The PDK used here is IHP SG13G2 with a modified .lib file: the timing, capacitance and power values were changed, while the .lef, .gds and wire RC files are unchanged. All results below are for the modified .lib, and differ from what the original PDK gives.

--- src/rtl/branch_predictor_btb_pkg.sv ---
// Shared types for the branch predictor: mode select, BTB entry layout and counter reset value.
package bp_pkg;

  localparam int unsigned ADDR_W = 32;

  typedef enum logic {
    BP_BIMODAL = 1'b0,
    BP_GSHARE  = 1'b1
  } bp_mode_e;

  typedef enum logic {
    BTB_COND = 1'b0,
    BTB_JUMP = 1'b1
  } btb_type_e;

  // Tag is carried at full address width; only the low TAG_W bits are ever stored.
  typedef struct packed {
    logic              valid;
    logic [ADDR_W-1:0] tag;
    logic [ADDR_W-1:0] target;
    btb_type_e         kind;
  } btb_entry_t;

  // Weakly-not-taken value for a cnt_w-bit saturating counter.
  function automatic logic [3:0] cnt_reset_val(input int unsigned cnt_w);
    return 4'((1 << (cnt_w - 1)) - 1);
  endfunction

endpackage

--- src/rtl/branch_predictor_btb_if.sv ---
// Fetch lookup, execute-stage update and statistics signals of the branch predictor.
interface branch_predictor_btb_if;

  localparam int unsigned W = bp_pkg::ADDR_W;

  logic [W-1:0] pc_f_i;
  logic         pred_taken_o;
  logic [W-1:0] pred_target_o;
  logic         pred_hit_o;

  logic         upd_valid_i;
  logic [W-1:0] upd_pc_i;
  logic         upd_is_cond_i;
  logic         upd_is_jump_i;
  logic         upd_taken_i;
  logic [W-1:0] upd_target_i;
  logic         upd_pred_taken_i;
  logic [W-1:0] upd_pred_target_i;

  logic         mispredict_o;
  logic [W-1:0] mispredict_cnt_o;
  logic [W-1:0] lookup_hit_cnt_o;

  modport master (
    output pc_f_i, upd_valid_i, upd_pc_i, upd_is_cond_i, upd_is_jump_i, upd_taken_i,
           upd_target_i, upd_pred_taken_i, upd_pred_target_i,
    input  pred_taken_o, pred_target_o, pred_hit_o, mispredict_o,
           mispredict_cnt_o, lookup_hit_cnt_o
  );

  modport slave (
    input  pc_f_i, upd_valid_i, upd_pc_i, upd_is_cond_i, upd_is_jump_i, upd_taken_i,
           upd_target_i, upd_pred_taken_i, upd_pred_target_i,
    output pred_taken_o, pred_target_o, pred_hit_o, mispredict_o,
           mispredict_cnt_o, lookup_hit_cnt_o
  );

endinterface

--- src/rtl/branch_predictor_btb_sat_cnt.sv ---
// Next-state logic of a CNT_W-bit saturating up/down counter.
module bp_sat_cnt #(
  parameter int unsigned CNT_W = 2
) (
  input  logic [CNT_W-1:0] cnt,
  input  logic             up,
  output logic [CNT_W-1:0] nxt
);

  localparam logic [CNT_W-1:0] CNT_MAX = '1;

  always_comb begin
    nxt = cnt;
    if (up) begin
      if (cnt != CNT_MAX) nxt = cnt + CNT_W'(1);
    end else begin
      if (cnt != '0) nxt = cnt - CNT_W'(1);
    end
  end

endmodule

--- src/rtl/branch_predictor_btb.sv ---
// Direct-mapped BTB with bimodal or gshare direction counters; zero-latency lookup,
// update committed on the clock edge that ends the update cycle.
module branch_predictor_btb
  import bp_pkg::*;
#(
  parameter int unsigned ENTRIES = 64,
  parameter int unsigned TAG_W   = 8,
  parameter int unsigned CNT_W   = 2,
  parameter bp_mode_e    MODE    = BP_BIMODAL,
  parameter int unsigned GHR_W   = 6
) (
  input  logic                   clk_i,
  input  logic                   rst_ni,
  branch_predictor_btb_if.slave  bus
);

  localparam int unsigned IDX_W  = $clog2(ENTRIES);
  localparam int unsigned TAG_LO = IDX_W + 2;
  localparam logic [CNT_W-1:0] CNT_RST = CNT_W'(cnt_reset_val(CNT_W));

  logic                 valid_q  [ENTRIES];
  logic [TAG_W-1:0]     tag_q    [ENTRIES];
  logic [ADDR_W-1:0]    target_q [ENTRIES];
  btb_type_e            kind_q   [ENTRIES];
  logic [CNT_W-1:0]     cnt_q    [ENTRIES];
  logic [GHR_W-1:0]     ghr_q;
  logic [ADDR_W-1:0]    misp_cnt_q;
  logic [ADDR_W-1:0]    hit_cnt_q;

  logic [IDX_W-1:0]     idx_f, cidx_f, idx_u, cidx_u;
  logic [TAG_W-1:0]     tag_f, tag_u;
  btb_entry_t           rd_f;
  logic [CNT_W-1:0]     cnt_nxt;
  logic [GHR_W-1:0]     ghr_nxt;
  logic                 upd_cond, upd_jump, btb_wr;
  logic                 unused_upd_pc;

  assign idx_f  = bus.pc_f_i[TAG_LO-1:2];
  assign tag_f  = bus.pc_f_i[TAG_LO +: TAG_W];
  assign idx_u  = bus.upd_pc_i[TAG_LO-1:2];
  assign tag_u  = bus.upd_pc_i[TAG_LO +: TAG_W];
  assign cidx_f = (MODE == BP_GSHARE) ? (idx_f ^ IDX_W'(ghr_q)) : idx_f;
  assign cidx_u = (MODE == BP_GSHARE) ? (idx_u ^ IDX_W'(ghr_q)) : idx_u;
  assign unused_upd_pc = ^bus.upd_pc_i;

  // Lookup reads the arrays as they stand; a same-cycle update is not bypassed.
  always_comb begin
    rd_f = '{valid:  valid_q[idx_f],
             tag:    ADDR_W'(tag_q[idx_f]),
             target: target_q[idx_f],
             kind:   kind_q[idx_f]};
    bus.pred_hit_o    = rd_f.valid && (rd_f.tag == ADDR_W'(tag_f));
    bus.pred_taken_o  = bus.pred_hit_o &&
                        ((rd_f.kind == BTB_JUMP) || cnt_q[cidx_f][CNT_W-1]);
    bus.pred_target_o = bus.pred_taken_o ? rd_f.target : bus.pc_f_i + ADDR_W'(4);
  end

  always_comb begin
    bus.mispredict_o = bus.upd_valid_i &&
                       ((bus.upd_pred_taken_i != bus.upd_taken_i) ||
                        (bus.upd_taken_i && (bus.upd_pred_target_i != bus.upd_target_i)));
  end

  // Updates flagged as both or neither kind are ignored.
  assign upd_cond = bus.upd_valid_i && bus.upd_is_cond_i && !bus.upd_is_jump_i;
  assign upd_jump = bus.upd_valid_i && bus.upd_is_jump_i && !bus.upd_is_cond_i;
  assign btb_wr   = upd_jump || (upd_cond && bus.upd_taken_i);
  assign ghr_nxt  = GHR_W'({ghr_q, bus.upd_taken_i});

  bp_sat_cnt #(.CNT_W(CNT_W)) u_sat_cnt (
    .cnt (cnt_q[cidx_u]),
    .up  (bus.upd_taken_i),
    .nxt (cnt_nxt)
  );

  always_ff @(posedge clk_i or negedge rst_ni) begin
    if (!rst_ni) begin
      for (int unsigned i = 0; i < ENTRIES; i++) begin
        valid_q[i] <= 1'b0;
        cnt_q[i]   <= CNT_RST;
      end
      ghr_q <= '0;
    end else begin
      if (btb_wr) valid_q[idx_u] <= 1'b1;
      if (upd_cond) begin
        cnt_q[cidx_u] <= cnt_nxt;
        ghr_q         <= ghr_nxt;
      end
    end
  end

  // Payload arrays need no reset: entries are qualified by valid_q.
  always_ff @(posedge clk_i) begin
    if (btb_wr) begin
      tag_q[idx_u]    <= tag_u;
      target_q[idx_u] <= bus.upd_target_i;
      kind_q[idx_u]   <= upd_jump ? BTB_JUMP : BTB_COND;
    end
  end

  always_ff @(posedge clk_i or negedge rst_ni) begin
    if (!rst_ni) begin
      misp_cnt_q <= '0;
      hit_cnt_q  <= '0;
    end else begin
      if (bus.mispredict_o) misp_cnt_q <= misp_cnt_q + ADDR_W'(1);
      if (bus.pred_hit_o)   hit_cnt_q  <= hit_cnt_q + ADDR_W'(1);
    end
  end

  assign bus.mispredict_cnt_o = misp_cnt_q;
  assign bus.lookup_hit_cnt_o = hit_cnt_q;

endmodule

--- src/flat_wrapper.sv ---
// flat-port wrapper written by rule: the top's interface ports become plain ports
module branch_predictor_btb_flat import bp_pkg::*;
#(
  parameter int unsigned ENTRIES = 64,
  parameter int unsigned TAG_W   = 8,
  parameter int unsigned CNT_W   = 2,
  parameter bp_mode_e    MODE    = BP_BIMODAL,
  parameter int unsigned GHR_W   = 6
)
  (clk_i, rst_ni, bus_pc_f_i, bus_upd_valid_i, bus_upd_pc_i, bus_upd_is_cond_i, bus_upd_is_jump_i, bus_upd_taken_i, bus_upd_target_i, bus_upd_pred_taken_i, bus_upd_pred_target_i, bus_pred_taken_o, bus_pred_target_o, bus_pred_hit_o, bus_mispredict_o, bus_mispredict_cnt_o, bus_lookup_hit_cnt_o);
  branch_predictor_btb_if bus_i ();
  input  logic clk_i;
  input  logic rst_ni;
  input wire logic [$bits(bus_i.pc_f_i)-1:0] bus_pc_f_i;
  input wire logic [$bits(bus_i.upd_valid_i)-1:0] bus_upd_valid_i;
  input wire logic [$bits(bus_i.upd_pc_i)-1:0] bus_upd_pc_i;
  input wire logic [$bits(bus_i.upd_is_cond_i)-1:0] bus_upd_is_cond_i;
  input wire logic [$bits(bus_i.upd_is_jump_i)-1:0] bus_upd_is_jump_i;
  input wire logic [$bits(bus_i.upd_taken_i)-1:0] bus_upd_taken_i;
  input wire logic [$bits(bus_i.upd_target_i)-1:0] bus_upd_target_i;
  input wire logic [$bits(bus_i.upd_pred_taken_i)-1:0] bus_upd_pred_taken_i;
  input wire logic [$bits(bus_i.upd_pred_target_i)-1:0] bus_upd_pred_target_i;
  output wire logic [$bits(bus_i.pred_taken_o)-1:0] bus_pred_taken_o;
  output wire logic [$bits(bus_i.pred_target_o)-1:0] bus_pred_target_o;
  output wire logic [$bits(bus_i.pred_hit_o)-1:0] bus_pred_hit_o;
  output wire logic [$bits(bus_i.mispredict_o)-1:0] bus_mispredict_o;
  output wire logic [$bits(bus_i.mispredict_cnt_o)-1:0] bus_mispredict_cnt_o;
  output wire logic [$bits(bus_i.lookup_hit_cnt_o)-1:0] bus_lookup_hit_cnt_o;
  assign bus_i.pc_f_i = bus_pc_f_i;
  assign bus_i.upd_valid_i = bus_upd_valid_i;
  assign bus_i.upd_pc_i = bus_upd_pc_i;
  assign bus_i.upd_is_cond_i = bus_upd_is_cond_i;
  assign bus_i.upd_is_jump_i = bus_upd_is_jump_i;
  assign bus_i.upd_taken_i = bus_upd_taken_i;
  assign bus_i.upd_target_i = bus_upd_target_i;
  assign bus_i.upd_pred_taken_i = bus_upd_pred_taken_i;
  assign bus_i.upd_pred_target_i = bus_upd_pred_target_i;
  assign bus_pred_taken_o = bus_i.pred_taken_o;
  assign bus_pred_target_o = bus_i.pred_target_o;
  assign bus_pred_hit_o = bus_i.pred_hit_o;
  assign bus_mispredict_o = bus_i.mispredict_o;
  assign bus_mispredict_cnt_o = bus_i.mispredict_cnt_o;
  assign bus_lookup_hit_cnt_o = bus_i.lookup_hit_cnt_o;
  branch_predictor_btb #(.ENTRIES(ENTRIES), .TAG_W(TAG_W), .CNT_W(CNT_W), .MODE(MODE), .GHR_W(GHR_W)) u_core (.clk_i(clk_i), .rst_ni(rst_ni), .bus(bus_i));
endmodule
--- config.mk ---
export PLATFORM = ihp-sg13g2
export DESIGN_NAME = branch_predictor_btb_flat
export DESIGN_NICKNAME = d
export VERILOG_FILES = /design/src/rtl/branch_predictor_btb_pkg.sv /design/src/rtl/branch_predictor_btb_if.sv /design/src/rtl/branch_predictor_btb_sat_cnt.sv /design/src/rtl/branch_predictor_btb.sv /design/src/flat_wrapper.sv
export SDC_FILE = /design/constraint.sdc
export NUM_CORES = 2
export LEC_CHECK = 0
export BUFFER_PORTS_ARGS = -buffer_cell sg13g2_buf_2
export CAP_MARGIN = 40
export CORE_ASPECT_RATIO = 0.7
export CORE_MARGIN = 20
export CORE_UTILIZATION = 35
export CTS_BUF_LIST = sg13g2_buf_4
export DETAILED_ROUTE_END_ITERATION = 8
export LIB_FILES = /design/modified/sg13g2_stdcell_typ_1p20V_25C.lib
export SLEW_MARGIN = 25
export SYNTH_ARGS = -nofsm -noshare
export SYNTH_HDL_FRONTEND = slang
export SYNTH_SLANG_ARGS = --single-unit
--- constraint.sdc ---
create_clock -name clk_i -period 3.5 [get_ports clk_i]
set_input_delay 0.35 -clock clk_i [delete_from_list [all_inputs] [get_ports clk_i]]
set_output_delay 0.35 -clock clk_i [all_outputs]
set_load 0.05 [all_outputs]
--- ihp-sg13g2_excerpts/config.mk ---
# From ihp-sg13g2/config.mk (excerpt)
# A value set with ?= is a default, which the design's own settings replace.
export DONT_USE_CELLS += \
sg13g2_lgcp_1 \
sg13g2_sighold \
sg13g2_slgcp_1 \
sg13g2_dfrbp_2
export IO_PLACER_V ?= Metal2
export IO_PLACER_H ?= Metal3
export MIN_ROUTING_LAYER    ?= Metal2
export MAX_ROUTING_LAYER    ?= Metal5
--- ihp-sg13g2_excerpts/tech.lef ---
# From ihp-sg13g2/lef/sg13g2_tech.lef (excerpt)
LAYER Metal1
  TYPE ROUTING ;
  DIRECTION HORIZONTAL ;
  PITCH 0.42 ;
  WIDTH 0.16 ;
END Metal1
LAYER Metal2
  TYPE ROUTING ;
  DIRECTION VERTICAL ;
  PITCH 0.48 ;
  WIDTH 0.20 ;
END Metal2
LAYER Metal3
  TYPE ROUTING ;
  DIRECTION HORIZONTAL ;
  PITCH 0.42 ;
  WIDTH 0.20 ;
END Metal3
LAYER Metal4
  TYPE ROUTING ;
  DIRECTION VERTICAL ;
  PITCH 0.48 ;
  WIDTH 0.20 ;
END Metal4
LAYER Metal5
  TYPE ROUTING ;
  DIRECTION HORIZONTAL ;
  PITCH 0.42 ;
  WIDTH 0.20 ;
END Metal5
# From ihp-sg13g2/lef/sg13g2_stdcell.lef (excerpt)
SITE CoreSite
  CLASS CORE ;
  SIZE 0.48 BY 3.78 ;
END CoreSite
--- ihp-sg13g2_excerpts/setRC.tcl ---
# From ihp-sg13g2/setRC.tcl (excerpt)
# kohm/um and pF/um, for estimates until the routed wires are extracted.
set_layer_rc -layer Metal2 -resistance 2.53519E-03 -capacitance 1.69121E-04
set_layer_rc -layer Metal3 -resistance 1.54329E-03 -capacitance 1.82832E-04
set_layer_rc -layer Metal4 -resistance 6.31424E-04 -capacitance 1.66454E-04
set_layer_rc -layer Metal5 -resistance 6.84051E-04 -capacitance 8.57431E-05
set_wire_rc -signal -resistance 2.07259E-03 -capacitance 1.73072E-04
set_wire_rc -clock -resistance 2.48603E-03 -capacitance 1.44812E-04
--- ihp-sg13g2_excerpts/modified/cells.lib ---
/* modified .lib (not the original values) */
/* Excerpt of the modified library that the flow read. Cells: for some kinds of gate, the type with
   the most total area after synthesis. It also covers part of the worst setup path after synthesis.
   Delay tables are given for some arcs of that path, cut to the rows and columns near its slews and
   loads. Where several tables fit an arc's edges, the slowest sets its delay; tables that set no
   delay on this path are left out. Further tables are examples, with their first few index points
   only. Everything else is left out. */
/* /design/modified/sg13g2_stdcell_typ_1p20V_25C.lib (modified) */
library (sg13g2_stdcell_typ_1p20V_25C) {
  delay_model : table_lookup;
  capacitive_load_unit (1,pf);
  leakage_power_unit : "1pW";
  time_unit : "1ns";
  voltage_unit : "1V";
  nom_voltage : 1.2;
  power_lut_template (POWER_7x7ds1) {
    variable_1 : input_transition_time;
    variable_2 : total_output_net_capacitance;
  }
  lu_table_template (TIMING_DELAY_7x7ds1) {
    variable_1 : input_net_transition;
    variable_2 : total_output_net_capacitance;
  }
  power_lut_template (passive_POWER_7x1ds1) {
    variable_1 : input_transition_time;
  }
  cell (sg13g2_a21oi_1) {
    area : 9.072;
    cell_leakage_power : 214.072;
    pin (Y) {
      direction : "output";
      function : "!((A1*A2)+B1)";
      max_capacitance : 0.3;
      timing () {
        related_pin : "A1";
        timing_sense : negative_unate;
        timing_type : combinational;
        cell_rise (TIMING_DELAY_7x7ds1) {
          index_1 ("0.0186, 0.0966");
          index_2 ("0.001, 0.0234");
          values ( \
            "0.0394046, 0.150111", \
            "0.0610242, 0.177376" \
          );
        }
      }
    }
    pin (A1) {
      direction : "input";
      capacitance : 0.00379754;
      rise_capacitance : 0.00376226;
      fall_capacitance : 0.00383282;
    }
    pin (A2) {
      direction : "input";
      capacitance : 0.00384236;
      rise_capacitance : 0.00390073;
      fall_capacitance : 0.00378398;
    }
    pin (B1) {
      direction : "input";
      capacitance : 0.00362665;
      rise_capacitance : 0.00371549;
      fall_capacitance : 0.00353782;
    }
  }
  cell (sg13g2_and4_1) {
    area : 14.5152;
    cell_leakage_power : 217.23;
    pin (X) {
      direction : "output";
      function : "(A*B*C*D)";
      max_capacitance : 0.3;
      timing () {
        related_pin : "A";
        timing_sense : positive_unate;
        timing_type : combinational;
        cell_rise (TIMING_DELAY_7x7ds1) {
          index_1 ("0.0186, 0.0966, 0.174");
          index_2 ("0.001, 0.0234");
          values ( \
            "0.102405, 0.176985", \
            "0.129474, 0.204672", \
            "0.151583, 0.227605" \
          );
        }
      }
    }
    pin (A) {
      direction : "input";
      capacitance : 0.00303331;
      rise_capacitance : 0.00301619;
      fall_capacitance : 0.00305042;
    }
    pin (B) {
      direction : "input";
      capacitance : 0.00319461;
      rise_capacitance : 0.00323873;
      fall_capacitance : 0.00315048;
    }
    pin (C) {
      direction : "input";
      capacitance : 0.00318872;
      rise_capacitance : 0.00324476;
      fall_capacitance : 0.00313268;
    }
    pin (D) {
      direction : "input";
      capacitance : 0.00319891;
      rise_capacitance : 0.00326703;
      fall_capacitance : 0.00313078;
    }
  }
  cell (sg13g2_buf_1) {
    area : 7.2576;
    cell_leakage_power : 168.785;
    pin (X) {
      direction : "output";
      function : "A";
      max_capacitance : 0.3;
      internal_power () {
        related_pin : "A";
        rise_power (POWER_7x7ds1) {
          index_1 ("0.0186, 0.0966");
          index_2 ("0.001, 0.0234");
          values ( \
            "0.00902878, 0.00967658", \
            "0.00860002, 0.00913099" \
          );
        }
      }
    }
    pin (A) {
      direction : "input";
      capacitance : 0.00258026;
      rise_capacitance : 0.00261371;
      fall_capacitance : 0.00254682;
    }
  }
  cell (sg13g2_buf_2) {
    area : 9.072;
    pin (X) {
      direction : "output";
      function : "A";
      max_capacitance : 0.6;
      timing () {
        related_pin : "A";
        timing_sense : positive_unate;
        timing_type : combinational;
        cell_fall (TIMING_DELAY_7x7ds1) {
          index_1 ("0.0186, 0.0966");
          index_2 ("0.001, 0.0468, 0.078");
          values ( \
            "0.0628791, 0.126245, 0.162437", \
            "0.100249, 0.164953, 0.201233" \
          );
        }
      }
    }
    pin (A) {
      direction : "input";
      capacitance : 0.00298596;
      rise_capacitance : 0.00303582;
      fall_capacitance : 0.00293609;
    }
  }
  cell (sg13g2_dfrbpq_1) {
    area : 48.9888;
    cell_leakage_power : 765.774;
    pin (Q) {
      direction : "output";
      function : "IQ";
      max_capacitance : 0.3;
      timing () {
        related_pin : "CLK";
        timing_sense : non_unate;
        timing_type : rising_edge;
        cell_rise (TIMING_DELAY_7x7ds1) {
          index_1 ("0.0186, 0.0966");
          index_2 ("0.001, 0.0234, 0.039");
          values ( \
            "0.236031, 0.33455, 0.399957", \
            "0.292763, 0.39215, 0.457732" \
          );
        }
      }
    }
    pin (CLK) {
      direction : "input";
      capacitance : 0.00296356;
      rise_capacitance : 0.0031772;
      fall_capacitance : 0.0027143;
      internal_power () {
        rise_power (passive_POWER_7x1ds1) {
          index_1 ("0.0186, 0.0966, 0.174");
          values ( \
            "0.0118201, 0.0114067, 0.011435" \
          );
        }
      }
    }
    pin (D) {
      direction : "input";
      capacitance : 0.00151899;
      rise_capacitance : 0.0015082;
      fall_capacitance : 0.0015298;
    }
    pin (RESET_B) {
      direction : "input";
      capacitance : 0.00544273;
      rise_capacitance : 0.00545335;
      fall_capacitance : 0.00543387;
    }
    ff (IQ,IQN) {
      clear : "RESET_B'";
      clocked_on : "CLK";
      next_state : "D";
    }
  }
  cell (sg13g2_inv_1) {
    area : 5.4432;
    cell_leakage_power : 86.9444;
    pin (Y) {
      direction : "output";
      function : "!(A)";
      max_capacitance : 0.3;
      timing () {
        related_pin : "A";
        timing_sense : negative_unate;
        timing_type : combinational;
        cell_rise (TIMING_DELAY_7x7ds1) {
          index_1 ("0.0186, 0.0966, 0.174");
          index_2 ("0.001, 0.0234, 0.039");
          values ( \
            "0.0203591, 0.0840479, 0.126856", \
            "0.0394351, 0.126105, 0.170619", \
            "0.0489647, 0.15942, 0.209125" \
          );
        }
      }
    }
    pin (A) {
      direction : "input";
      capacitance : 0.00298215;
      rise_capacitance : 0.00303597;
      fall_capacitance : 0.00292834;
    }
  }
  cell (sg13g2_mux2_1) {
    area : 18.144;
    cell_leakage_power : 288.217;
    pin (X) {
      direction : "output";
      function : "(!S*A0)+(S*A1)";
      max_capacitance : 0.3;
      internal_power () {
        related_pin : "S";
        rise_power (POWER_7x7ds1) {
          index_1 ("0.0186, 0.0966");
          index_2 ("0.001, 0.0234");
          values ( \
            "0.0109829, 0.0114434", \
            "0.0108724, 0.0113095" \
          );
        }
      }
    }
    pin (A0) {
      direction : "input";
      capacitance : 0.00316983;
      rise_capacitance : 0.00321823;
      fall_capacitance : 0.00312141;
    }
    pin (A1) {
      direction : "input";
      capacitance : 0.00328846;
      rise_capacitance : 0.00333667;
      fall_capacitance : 0.00324024;
    }
    pin (S) {
      direction : "input";
      capacitance : 0.00575735;
      rise_capacitance : 0.00581011;
      fall_capacitance : 0.00570459;
    }
  }
  cell (sg13g2_mux4_1) {
    area : 38.1024;
    pin (X) {
      direction : "output";
      function : "(A0*(!S0*!S1))+(A1*(S0*!S1))+(A2*(!S0*S1))+(A3*(S0*S1))";
      max_capacitance : 0.3;
      timing () {
        related_pin : "S0";
        timing_sense : negative_unate;
        timing_type : combinational;
        when : "(A2 * !A3 * S1)";
        cell_fall (TIMING_DELAY_7x7ds1) {
          index_1 ("0.0966, 0.174, 0.3294");
          index_2 ("0.001, 0.0234, 0.039");
          values ( \
            "0.309445, 0.416105, 0.469346", \
            "0.342784, 0.449328, 0.501991", \
            "0.391839, 0.498131, 0.55058" \
          );
        }
      }
    }
    pin (A0) {
      direction : "input";
      capacitance : 0.00317194;
      rise_capacitance : 0.0032215;
      fall_capacitance : 0.00312237;
    }
    pin (A1) {
      direction : "input";
      capacitance : 0.0031461;
      rise_capacitance : 0.00319263;
      fall_capacitance : 0.00309959;
    }
    pin (A2) {
      direction : "input";
      capacitance : 0.0031704;
      rise_capacitance : 0.00321799;
      fall_capacitance : 0.0031228;
    }
    pin (A3) {
      direction : "input";
      capacitance : 0.0032408;
      rise_capacitance : 0.00328706;
      fall_capacitance : 0.00319453;
    }
    pin (S0) {
      direction : "input";
      capacitance : 0.00940361;
      rise_capacitance : 0.011207;
      fall_capacitance : 0.00760027;
    }
    pin (S1) {
      direction : "input";
      capacitance : 0.00572058;
      rise_capacitance : 0.00578356;
      fall_capacitance : 0.00565759;
    }
  }
  cell (sg13g2_nand2_1) {
    area : 7.2576;
    cell_leakage_power : 156.804;
    pin (Y) {
      direction : "output";
      function : "!(A*B)";
      max_capacitance : 0.3;
    }
    pin (A) {
      direction : "input";
      capacitance : 0.00334768;
      rise_capacitance : 0.00339606;
      fall_capacitance : 0.0032993;
    }
    pin (B) {
      direction : "input";
      capacitance : 0.00345462;
      rise_capacitance : 0.00359139;
      fall_capacitance : 0.00331783;
    }
  }
  cell (sg13g2_nand3_1) {
    area : 9.072;
    pin (Y) {
      direction : "output";
      function : "!(A*B*C)";
      max_capacitance : 0.3;
      timing () {
        related_pin : "B";
        timing_sense : negative_unate;
        timing_type : combinational;
        cell_fall (TIMING_DELAY_7x7ds1) {
          index_1 ("0.0186, 0.0966");
          index_2 ("0.001, 0.0234");
          values ( \
            "0.0565137, 0.199962", \
            "0.084059, 0.236449" \
          );
        }
      }
    }
    pin (A) {
      direction : "input";
      capacitance : 0.00334053;
      rise_capacitance : 0.00338226;
      fall_capacitance : 0.00329881;
    }
    pin (B) {
      direction : "input";
      capacitance : 0.00349101;
      rise_capacitance : 0.0036133;
      fall_capacitance : 0.00336872;
    }
    pin (C) {
      direction : "input";
      capacitance : 0.00345584;
      rise_capacitance : 0.00359629;
      fall_capacitance : 0.00331538;
    }
  }
  cell (sg13g2_nor2_1) {
    area : 7.2576;
    cell_leakage_power : 79.6066;
    pin (Y) {
      direction : "output";
      function : "!(A+B)";
      max_capacitance : 0.3;
    }
    pin (A) {
      direction : "input";
      capacitance : 0.00425695;
      rise_capacitance : 0.00421705;
      fall_capacitance : 0.00429685;
    }
    pin (B) {
      direction : "input";
      capacitance : 0.00408668;
      rise_capacitance : 0.00418988;
      fall_capacitance : 0.00398348;
    }
  }
  cell (sg13g2_nor4_1) {
    area : 10.8864;
    pin (Y) {
      direction : "output";
      function : "!(A+B+C+D)";
      max_capacitance : 0.3;
      timing () {
        related_pin : "A";
        timing_sense : negative_unate;
        timing_type : combinational;
        cell_rise (TIMING_DELAY_7x7ds1) {
          index_1 ("0.0186, 0.0966, 0.174");
          index_2 ("0.039, 0.0648, 0.108");
          values ( \
            "0.871594, 1.33788, 2.11838", \
            "0.912458, 1.37977, 2.1611", \
            "0.942754, 1.41025, 2.19247" \
          );
        }
      }
    }
    pin (A) {
      direction : "input";
      capacitance : 0.00418145;
      rise_capacitance : 0.00413336;
      fall_capacitance : 0.00422953;
    }
    pin (B) {
      direction : "input";
      capacitance : 0.0042042;
      rise_capacitance : 0.00419142;
      fall_capacitance : 0.00421697;
    }
    pin (C) {
      direction : "input";
      capacitance : 0.00416126;
      rise_capacitance : 0.00418064;
      fall_capacitance : 0.00414187;
    }
    pin (D) {
      direction : "input";
      capacitance : 0.00396563;
      rise_capacitance : 0.00409424;
      fall_capacitance : 0.00383702;
    }
  }
  cell (sg13g2_o21ai_1) {
    area : 9.072;
    cell_leakage_power : 267.21;
    pin (Y) {
      direction : "output";
      function : "!((A1+A2)*B1)";
      max_capacitance : 0.3;
      timing () {
        related_pin : "A1";
        timing_sense : negative_unate;
        timing_type : combinational;
        cell_rise (TIMING_DELAY_7x7ds1) {
          index_1 ("0.0186, 0.0966, 0.174");
          index_2 ("0.001, 0.0234, 0.039");
          values ( \
            "0.0929097, 0.310842, 0.460068", \
            "0.132534, 0.355884, 0.505504", \
            "0.158299, 0.394433, 0.544601" \
          );
        }
      }
    }
    pin (A1) {
      direction : "input";
      capacitance : 0.00441673;
      rise_capacitance : 0.00453808;
      fall_capacitance : 0.00429539;
    }
    pin (A2) {
      direction : "input";
      capacitance : 0.00437619;
      rise_capacitance : 0.00462108;
      fall_capacitance : 0.00413129;
    }
    pin (B1) {
      direction : "input";
      capacitance : 0.00420462;
      rise_capacitance : 0.0043225;
      fall_capacitance : 0.00408673;
    }
  }
  cell (sg13g2_or2_1) {
    area : 9.072;
    cell_leakage_power : 184.981;
    pin (X) {
      direction : "output";
      function : "(A+B)";
      max_capacitance : 0.3;
      timing () {
        related_pin : "A";
        timing_sense : positive_unate;
        timing_type : combinational;
        cell_rise (TIMING_DELAY_7x7ds1) {
          index_1 ("0.0186, 0.0966");
          index_2 ("0.001, 0.0234, 0.039");
          values ( \
            "0.071022, 0.15415, 0.208875", \
            "0.117848, 0.201635, 0.256428" \
          );
        }
      }
    }
    pin (A) {
      direction : "input";
      capacitance : 0.00251812;
      rise_capacitance : 0.00250849;
      fall_capacitance : 0.00252775;
    }
    pin (B) {
      direction : "input";
      capacitance : 0.00234306;
      rise_capacitance : 0.00239594;
      fall_capacitance : 0.00229018;
    }
  }
  cell (sg13g2_tiehi) {
    area : 7.2576;
    cell_leakage_power : 68.518;
    pin (L_HI) {
      direction : "output";
      function : "1";
    }
  }
  cell (sg13g2_xor2_1) {
    area : 14.5152;
    cell_leakage_power : 197.754;
    pin (X) {
      direction : "output";
      function : "(A^B)";
      max_capacitance : 0.3;
      timing () {
        related_pin : "B";
        timing_sense : positive_unate;
        timing_type : combinational;
        when : "!A";
        cell_rise (TIMING_DELAY_7x7ds1) {
          index_1 ("0.174, 0.3294, 0.6408");
          index_2 ("0.001, 0.0234");
          values ( \
            "0.118545, 0.24013", \
            "0.147781, 0.269664", \
            "0.188913, 0.313205" \
          );
        }
      }
    }
    pin (A) {
      direction : "input";
      capacitance : 0.00821574;
      rise_capacitance : 0.00831352;
      fall_capacitance : 0.00811794;
    }
    pin (B) {
      direction : "input";
      capacitance : 0.00734392;
      rise_capacitance : 0.00745998;
      fall_capacitance : 0.00722786;
    }
  }
}
# results with the modified .lib
Use of the excerpt's cells after synthesis
{"lib_cell": "dfrbpq_1", "n": 2880, "total_area_um2": 141087.7}
{"lib_cell": "mux2_1", "n": 2790, "total_area_um2": 50621.8}
{"lib_cell": "mux4_1", "n": 788, "total_area_um2": 30024.7}
{"lib_cell": "buf_1", "n": 502, "total_area_um2": 3643.3}
{"lib_cell": "buf_2", "n": 377, "total_area_um2": 3420.1}
{"lib_cell": "nand2_1", "n": 219, "total_area_um2": 1589.4}
{"lib_cell": "nor2_1", "n": 201, "total_area_um2": 1458.8}
{"lib_cell": "o21ai_1", "n": 130, "total_area_um2": 1179.4}
{"lib_cell": "xor2_1", "n": 78, "total_area_um2": 1132.2}
{"lib_cell": "nand3_1", "n": 83, "total_area_um2": 753.0}
{"lib_cell": "nor4_1", "n": 59, "total_area_um2": 642.3}
{"lib_cell": "a21oi_1", "n": 48, "total_area_um2": 435.5}
{"lib_cell": "and4_1", "n": 17, "total_area_um2": 246.8}
{"lib_cell": "inv_1", "n": 24, "total_area_um2": 130.6}
{"lib_cell": "or2_1", "n": 11, "total_area_um2": 99.8}
{"lib_cell": "tiehi", "n": 1, "total_area_um2": 7.3}
{"lib_cell": "other types (24)", "n": 608, "total_area_um2": 8103.8}
{"lib_cell": "total", "n": 8816, "total_area_um2": 244576.4}

Worst setup path after synthesis, arc by arc
Ideal clock, no wire load.
{"block": "synth_launch", "path_kind": "input -> output", "input_arrival_ns": 0.3500}
{"lib_cell": "buf_16", "pins": "A to X", "edges": "rise to rise", "input_transition_ns": 0.0000, "output_load_pF": 0.0671, "arc_delay_ns": 0.0618}
{"lib_cell": "buf_16", "pins": "A to X", "edges": "rise to rise", "input_transition_ns": 0.0306, "output_load_pF": 0.0913, "arc_delay_ns": 0.0821}
{"lib_cell": "buf_16", "pins": "A to X", "edges": "rise to rise", "input_transition_ns": 0.0380, "output_load_pF": 0.0788, "arc_delay_ns": 0.0832}
{"lib_cell": "buf_4", "pins": "A to X", "edges": "rise to rise", "input_transition_ns": 0.0352, "output_load_pF": 0.1051, "arc_delay_ns": 0.1686}
{"lib_cell": "mux4_1", "pins": "S0 to X", "edges": "rise to fall", "input_transition_ns": 0.1221, "output_load_pF": 0.0033, "arc_delay_ns": 0.3314}
{"lib_cell": "nand3_1", "pins": "C to Y", "edges": "fall to rise", "input_transition_ns": 0.0530, "output_load_pF": 0.0036, "arc_delay_ns": 0.0562}
{"lib_cell": "nand3_1", "pins": "B to Y", "edges": "rise to fall", "input_transition_ns": 0.0436, "output_load_pF": 0.0079, "arc_delay_ns": 0.1104}
{"lib_cell": "nor4_2", "pins": "C to Y", "edges": "fall to rise", "input_transition_ns": 0.0980, "output_load_pF": 0.0075, "arc_delay_ns": 0.2381}
{"lib_cell": "xor2_1", "pins": "B to X", "edges": "rise to rise", "input_transition_ns": 0.2002, "output_load_pF": 0.0036, "arc_delay_ns": 0.1377}
{"lib_cell": "nand3_1", "pins": "B to Y", "edges": "rise to fall", "input_transition_ns": 0.0628, "output_load_pF": 0.0029, "arc_delay_ns": 0.0850}
{"lib_cell": "buf_2", "pins": "A to X", "edges": "fall to fall", "input_transition_ns": 0.0596, "output_load_pF": 0.0258, "arc_delay_ns": 0.1172}
{"lib_cell": "nand3b_1", "pins": "A_N to Y", "edges": "fall to fall", "input_transition_ns": 0.0540, "output_load_pF": 0.0085, "arc_delay_ns": 0.1448}
{"lib_cell": "nor4_1", "pins": "A to Y", "edges": "fall to rise", "input_transition_ns": 0.1066, "output_load_pF": 0.0500, "arc_delay_ns": 1.1156}
{"block": "synth_capture", "arrival_ns": 3.0821, "required_time_ns": 3.1500, "slack_ns": 0.0679}

# results with the modified .lib
==> results by group <==
Layout
  • Finished Layout Cells: 13169
  • Share of cells above drive strength 1: 11.1%
  • Fillers: 40132
  • Sequential Area: 141000 um2
  • Area taken by multi-input logic gates: 93300 um2
  • Nets: 13014
  • Area growth from synthesis to layout: 15.3%

STA
  • Slew Limit Fails: 0
  • Crit path time final: 4.25 ns
  • Final worst setup slack: -0.746 ns
  • Final setup violation count: 34
  • Endpoints failing hold: 0
  • Max-fanout violation count: 2
  • Tcrit/Tclk final: 121%
  • Peak Freq: 236 MHz
  • Worst Max-Slew Pin Slew: 1.41 ns
  • Post-route clock skew: 0.0525 ns
  • Slew Limit Headroom: 43.9%
  • RSZ-0062 raised after global routing: true

Yosys
  • Yosys top cell area share: 57.7%
  • Post-synthesis sequential area ratio: 57.7%
  • Synth Register Bits: 2880
  • Mapped Area: 245000 um2
  • Yosys top cell by area: dfrbpq_1
  • Synthesis warning total: 1
  • Ranking of synthesized cells by area: dfrbpq_1 58%, mux2_1 21%, mux4_1 12%, buf_1 1.5%, buf_2 1.4%
  • Ys flop type: dfrbpq_1
  • Syn Inst Count: 8816
  • Synth cell count leaders: 2880 x dfrbpq_1, 2790 x mux2_1, 788 x mux4_1
  • Count of cell types in the netlist: 40
  • Most frequent cell after synthesis: dfrbpq_1
  • Avg Inst Size Synth: 27.7 um2

Hold path
  • Hold Startpoint: bus_upd_target_i[10]
  • Min-delay worst type: in -> reg

Worst setup path
  • CP Data Required Time: 3.15 ns
  • Crit Path Max Fanout: 8
  • Worst EP arrival: 3.90 ns
  • CP endpoint kind: primary output
  • CP startpoint: u_core.tag_q[10][2]$_DFFE_PP_
  • CP Class: reg -> out
  • Reg-to-Reg Start: u_core.tag_q[10][2]$_DFFE_PP_
  • Worst path max stage delay: 0.33 ns
  • Crit path cell chain: mux2_1 > nor2_2 > nor4_2 > buf_1 > o21ai_1 > buf_2 > and4_1 > nor4_2 > nand4_1 > buf_2 > or4_1 > buf_8 > buf_4 > buf_16 > mux2_1 > buf_8 > buf_16
  • CP max stage cell: dfrbpq_1
  • Startpoint types: flip-flop
  • CP bufs+invs: 8
  • Crit-path leading delay family: simple AND/OR/NAND/NOR gates

Power and ir drop
  • Pwr Total: 75.7 mW
  • Cell leakage power: 33100 nW
  • P per Cell Area: 269 nW/um2
  • Maximum VDD drop: 6.34 mV

Run
  • Max Cap Viol: 0

Outcome
  • Status: finished, violations left
  • Failing checks: max-fanout violations, negative setup slack

Drt
  • Final wirelength: 594000 um
  • DRC: 0
  • Vias per cell: 6.11
  • Via count: 80427
  • Remaining antenna violation count: 0
  • Iteration-0 DRC Markers: 3347
  • Routed WL per cell: 45.1 um
  • Drt pass-1 iters: 5

CTS
  • Number of CTS-inserted buffers: 509
  • H-tree depth: 6
  • Clock-pin slew on the worst setup and hold paths: 0.06 ns
  • Longest Clk Path Bufs: 4
  • CTS tree: built
  • Clk sinks: 2880
  • Root Buffer: buf_4
  • Clk Latency, worst-skew pair: 0.86 ns

GRT
  • Overflow after GRT: 0
  • Largest net degree at the start of global routing: 9
  • Vias in the first global route: 88314
  • Initial antenna violation count: 15
  • First-pass GRT wire length: 817000 um
  • GR Util All Layers: 9.57%

Floorplan
  • Top-level I/O count: 234
  • Total die area: 768000 um2
  • Core Box Area: 695000 um2
  • Initial Utilization: 35.2%
  • N_taps: 0
  • Row count: 184
  • Overall die height: 739 um
  • Die Wd: 1040 um

Placed design
  • Final HPWL DP: 453000 um
  • Final GP Congestion: 0.485
  • Port Buffers: 215
  • Placed Cells: 12318
==> cells by family after synthesis <==
| family | after synthesis | synth area share (%) |
|---|---|---|
| mux | 3578 | 33.0 |
| simple gates | 941 | 3.41 |
| compound gates | 223 | 0.880 |
| buf+inv | 1060 | 4.26 |
| flops | 2880 | 57.7 |
| xor+xnor | 133 | 0.789 |
| other cells | 1 | 0.00297 |
==> area by class of cell <==
| class | instances | share of cell area [%] |
|---|---|---|
| clock buffer | 521 | 2.68 |
| multi-input combinational | 4875 | 33.1 |
| sequential | 2880 | 50.0 |
| tie | 2624 | 6.75 |
| antenna | 12 | 0.0232 |
| timing repair buffer | 1960 | 6.76 |
| clock inverter | 268 | 0.593 |
| inverter | 29 | 0.0605 |
==> path summary, 6_finish.rpt <==
kind / endpoint / slack, ns / cells past startpoint
setup / recovery: bus_pred_target_o[2] / -0.75 / 17
hold / removal: u_core.target_q[12][10]$_DFFE_PP_ / 0.18 / 3
setup reg to reg: u_core.bus.lookup_hit_cnt_o[21]$_DFFE_PN0P_ / 0.19 / 17
hold reg to reg: u_core.valid_q[4]$_DFFE_PN0P_ / 0.42 / 1
max in group asynchronous: u_core.cnt_q[71]$_DFFE_PN0P_ / 2.12 / 6
min in group asynchronous: u_core.valid_q[55]$_DFFE_PN0P_ / 0.44 / 2
==> sequential cells by signal, summed over array words and instances, names as in the netlist <==
name                         count
u_core.cnt_q                   128
u_core.tag_q                   512
u_core.bus.lookup_hit_cnt_o     32
u_core.kind_q                   64
u_core.bus.mispredict_cnt_o     32
u_core.valid_q                  64
u_core.target_q               2048
==> stage by stage <==
stage	worst slack [ns]	utilization (%)	hold slack (ns)	area [um2]	TNS, ns
2_1_floorplan	0.0679	-	0.375	264000	0
3_3_place_gp	-1.09	39.0	0.392	271000	-66.11
3_5_place_dp	-0.691	39.0	0.392	271000	-41.67
4_1_cts	-0.894	40.5	0.0295	282000	-27.39
5_1_grt	-1.11	40.6	0.0133	282000	-35.66
6_report	-0.746	40.6	0.179	282000	-21.91
==> worst reg2reg max path, delay by kind of cell, from the launching register on <==
kind | cells | stage delay, ns
xor+xnor | 1 | 0.10
simple gates | 6 | 1.20
mux | 1 | 0.23
flops | 1 | 0.33
buf+inv | 8 | 1.19
compound gates | 1 | 0.09
==> power by group <==
part           switching (mW)  internal, mW
sequential              0.897          50.6
clock                    8.81          9.18
combinational            2.52          3.72
total                    12.2          63.5
==> what timing repair did <==
action                                  in CTS  in global routing
endpoints found under the hold margin      502                  0
hold buffers                                38                  0
endpoints found under the setup margin      42                 58
gates resized for setup                     90                 27
pin swaps                                   12                  6
setup buffers                               17                  5
==> routing by layer <==
layer   vias to the layer above  global-route usage (%)  wire length, um
Metal3                      938                    18.3           307000
Metal1                    41158                       -                -
Metal4                       76                   0.145             8160
Metal5                        -                   0.181             3370
Metal2                    38255                    19.7           275000
==> cells in the final DEF, fill, tap and decap left out, types with 13 or more instances in the layout <==
cell type,netlist,final
buf_2,377,509
inv_2,4,73
nor2b_1,14,13
xnor2_1,55,55
and4_1,17,17
inv_1,24,207
a21oi_1,48,48
a22oi_1,30,30
and2_1,24,24
nand3_1,83,83
buf_4,88,675
xor2_1,78,78
nand4_1,53,53
nor3_1,76,74
buf_1,502,1128
dlygate4sd3_1,0,38
nand2b_1,130,130
inv_4,1,17
mux2_1,2790,2786
mux4_1,788,788
nor2_1,201,200
buf_16,18,14
and3_1,13,13
buf_8,46,117
nor4_2,6,26
o21ai_1,130,130
nor4_1,59,39
tiehi,1,2624
dfrbpq_1,2880,2877
nand2_1,219,219
Note: power is estimated with default switching activity, not from simulation.
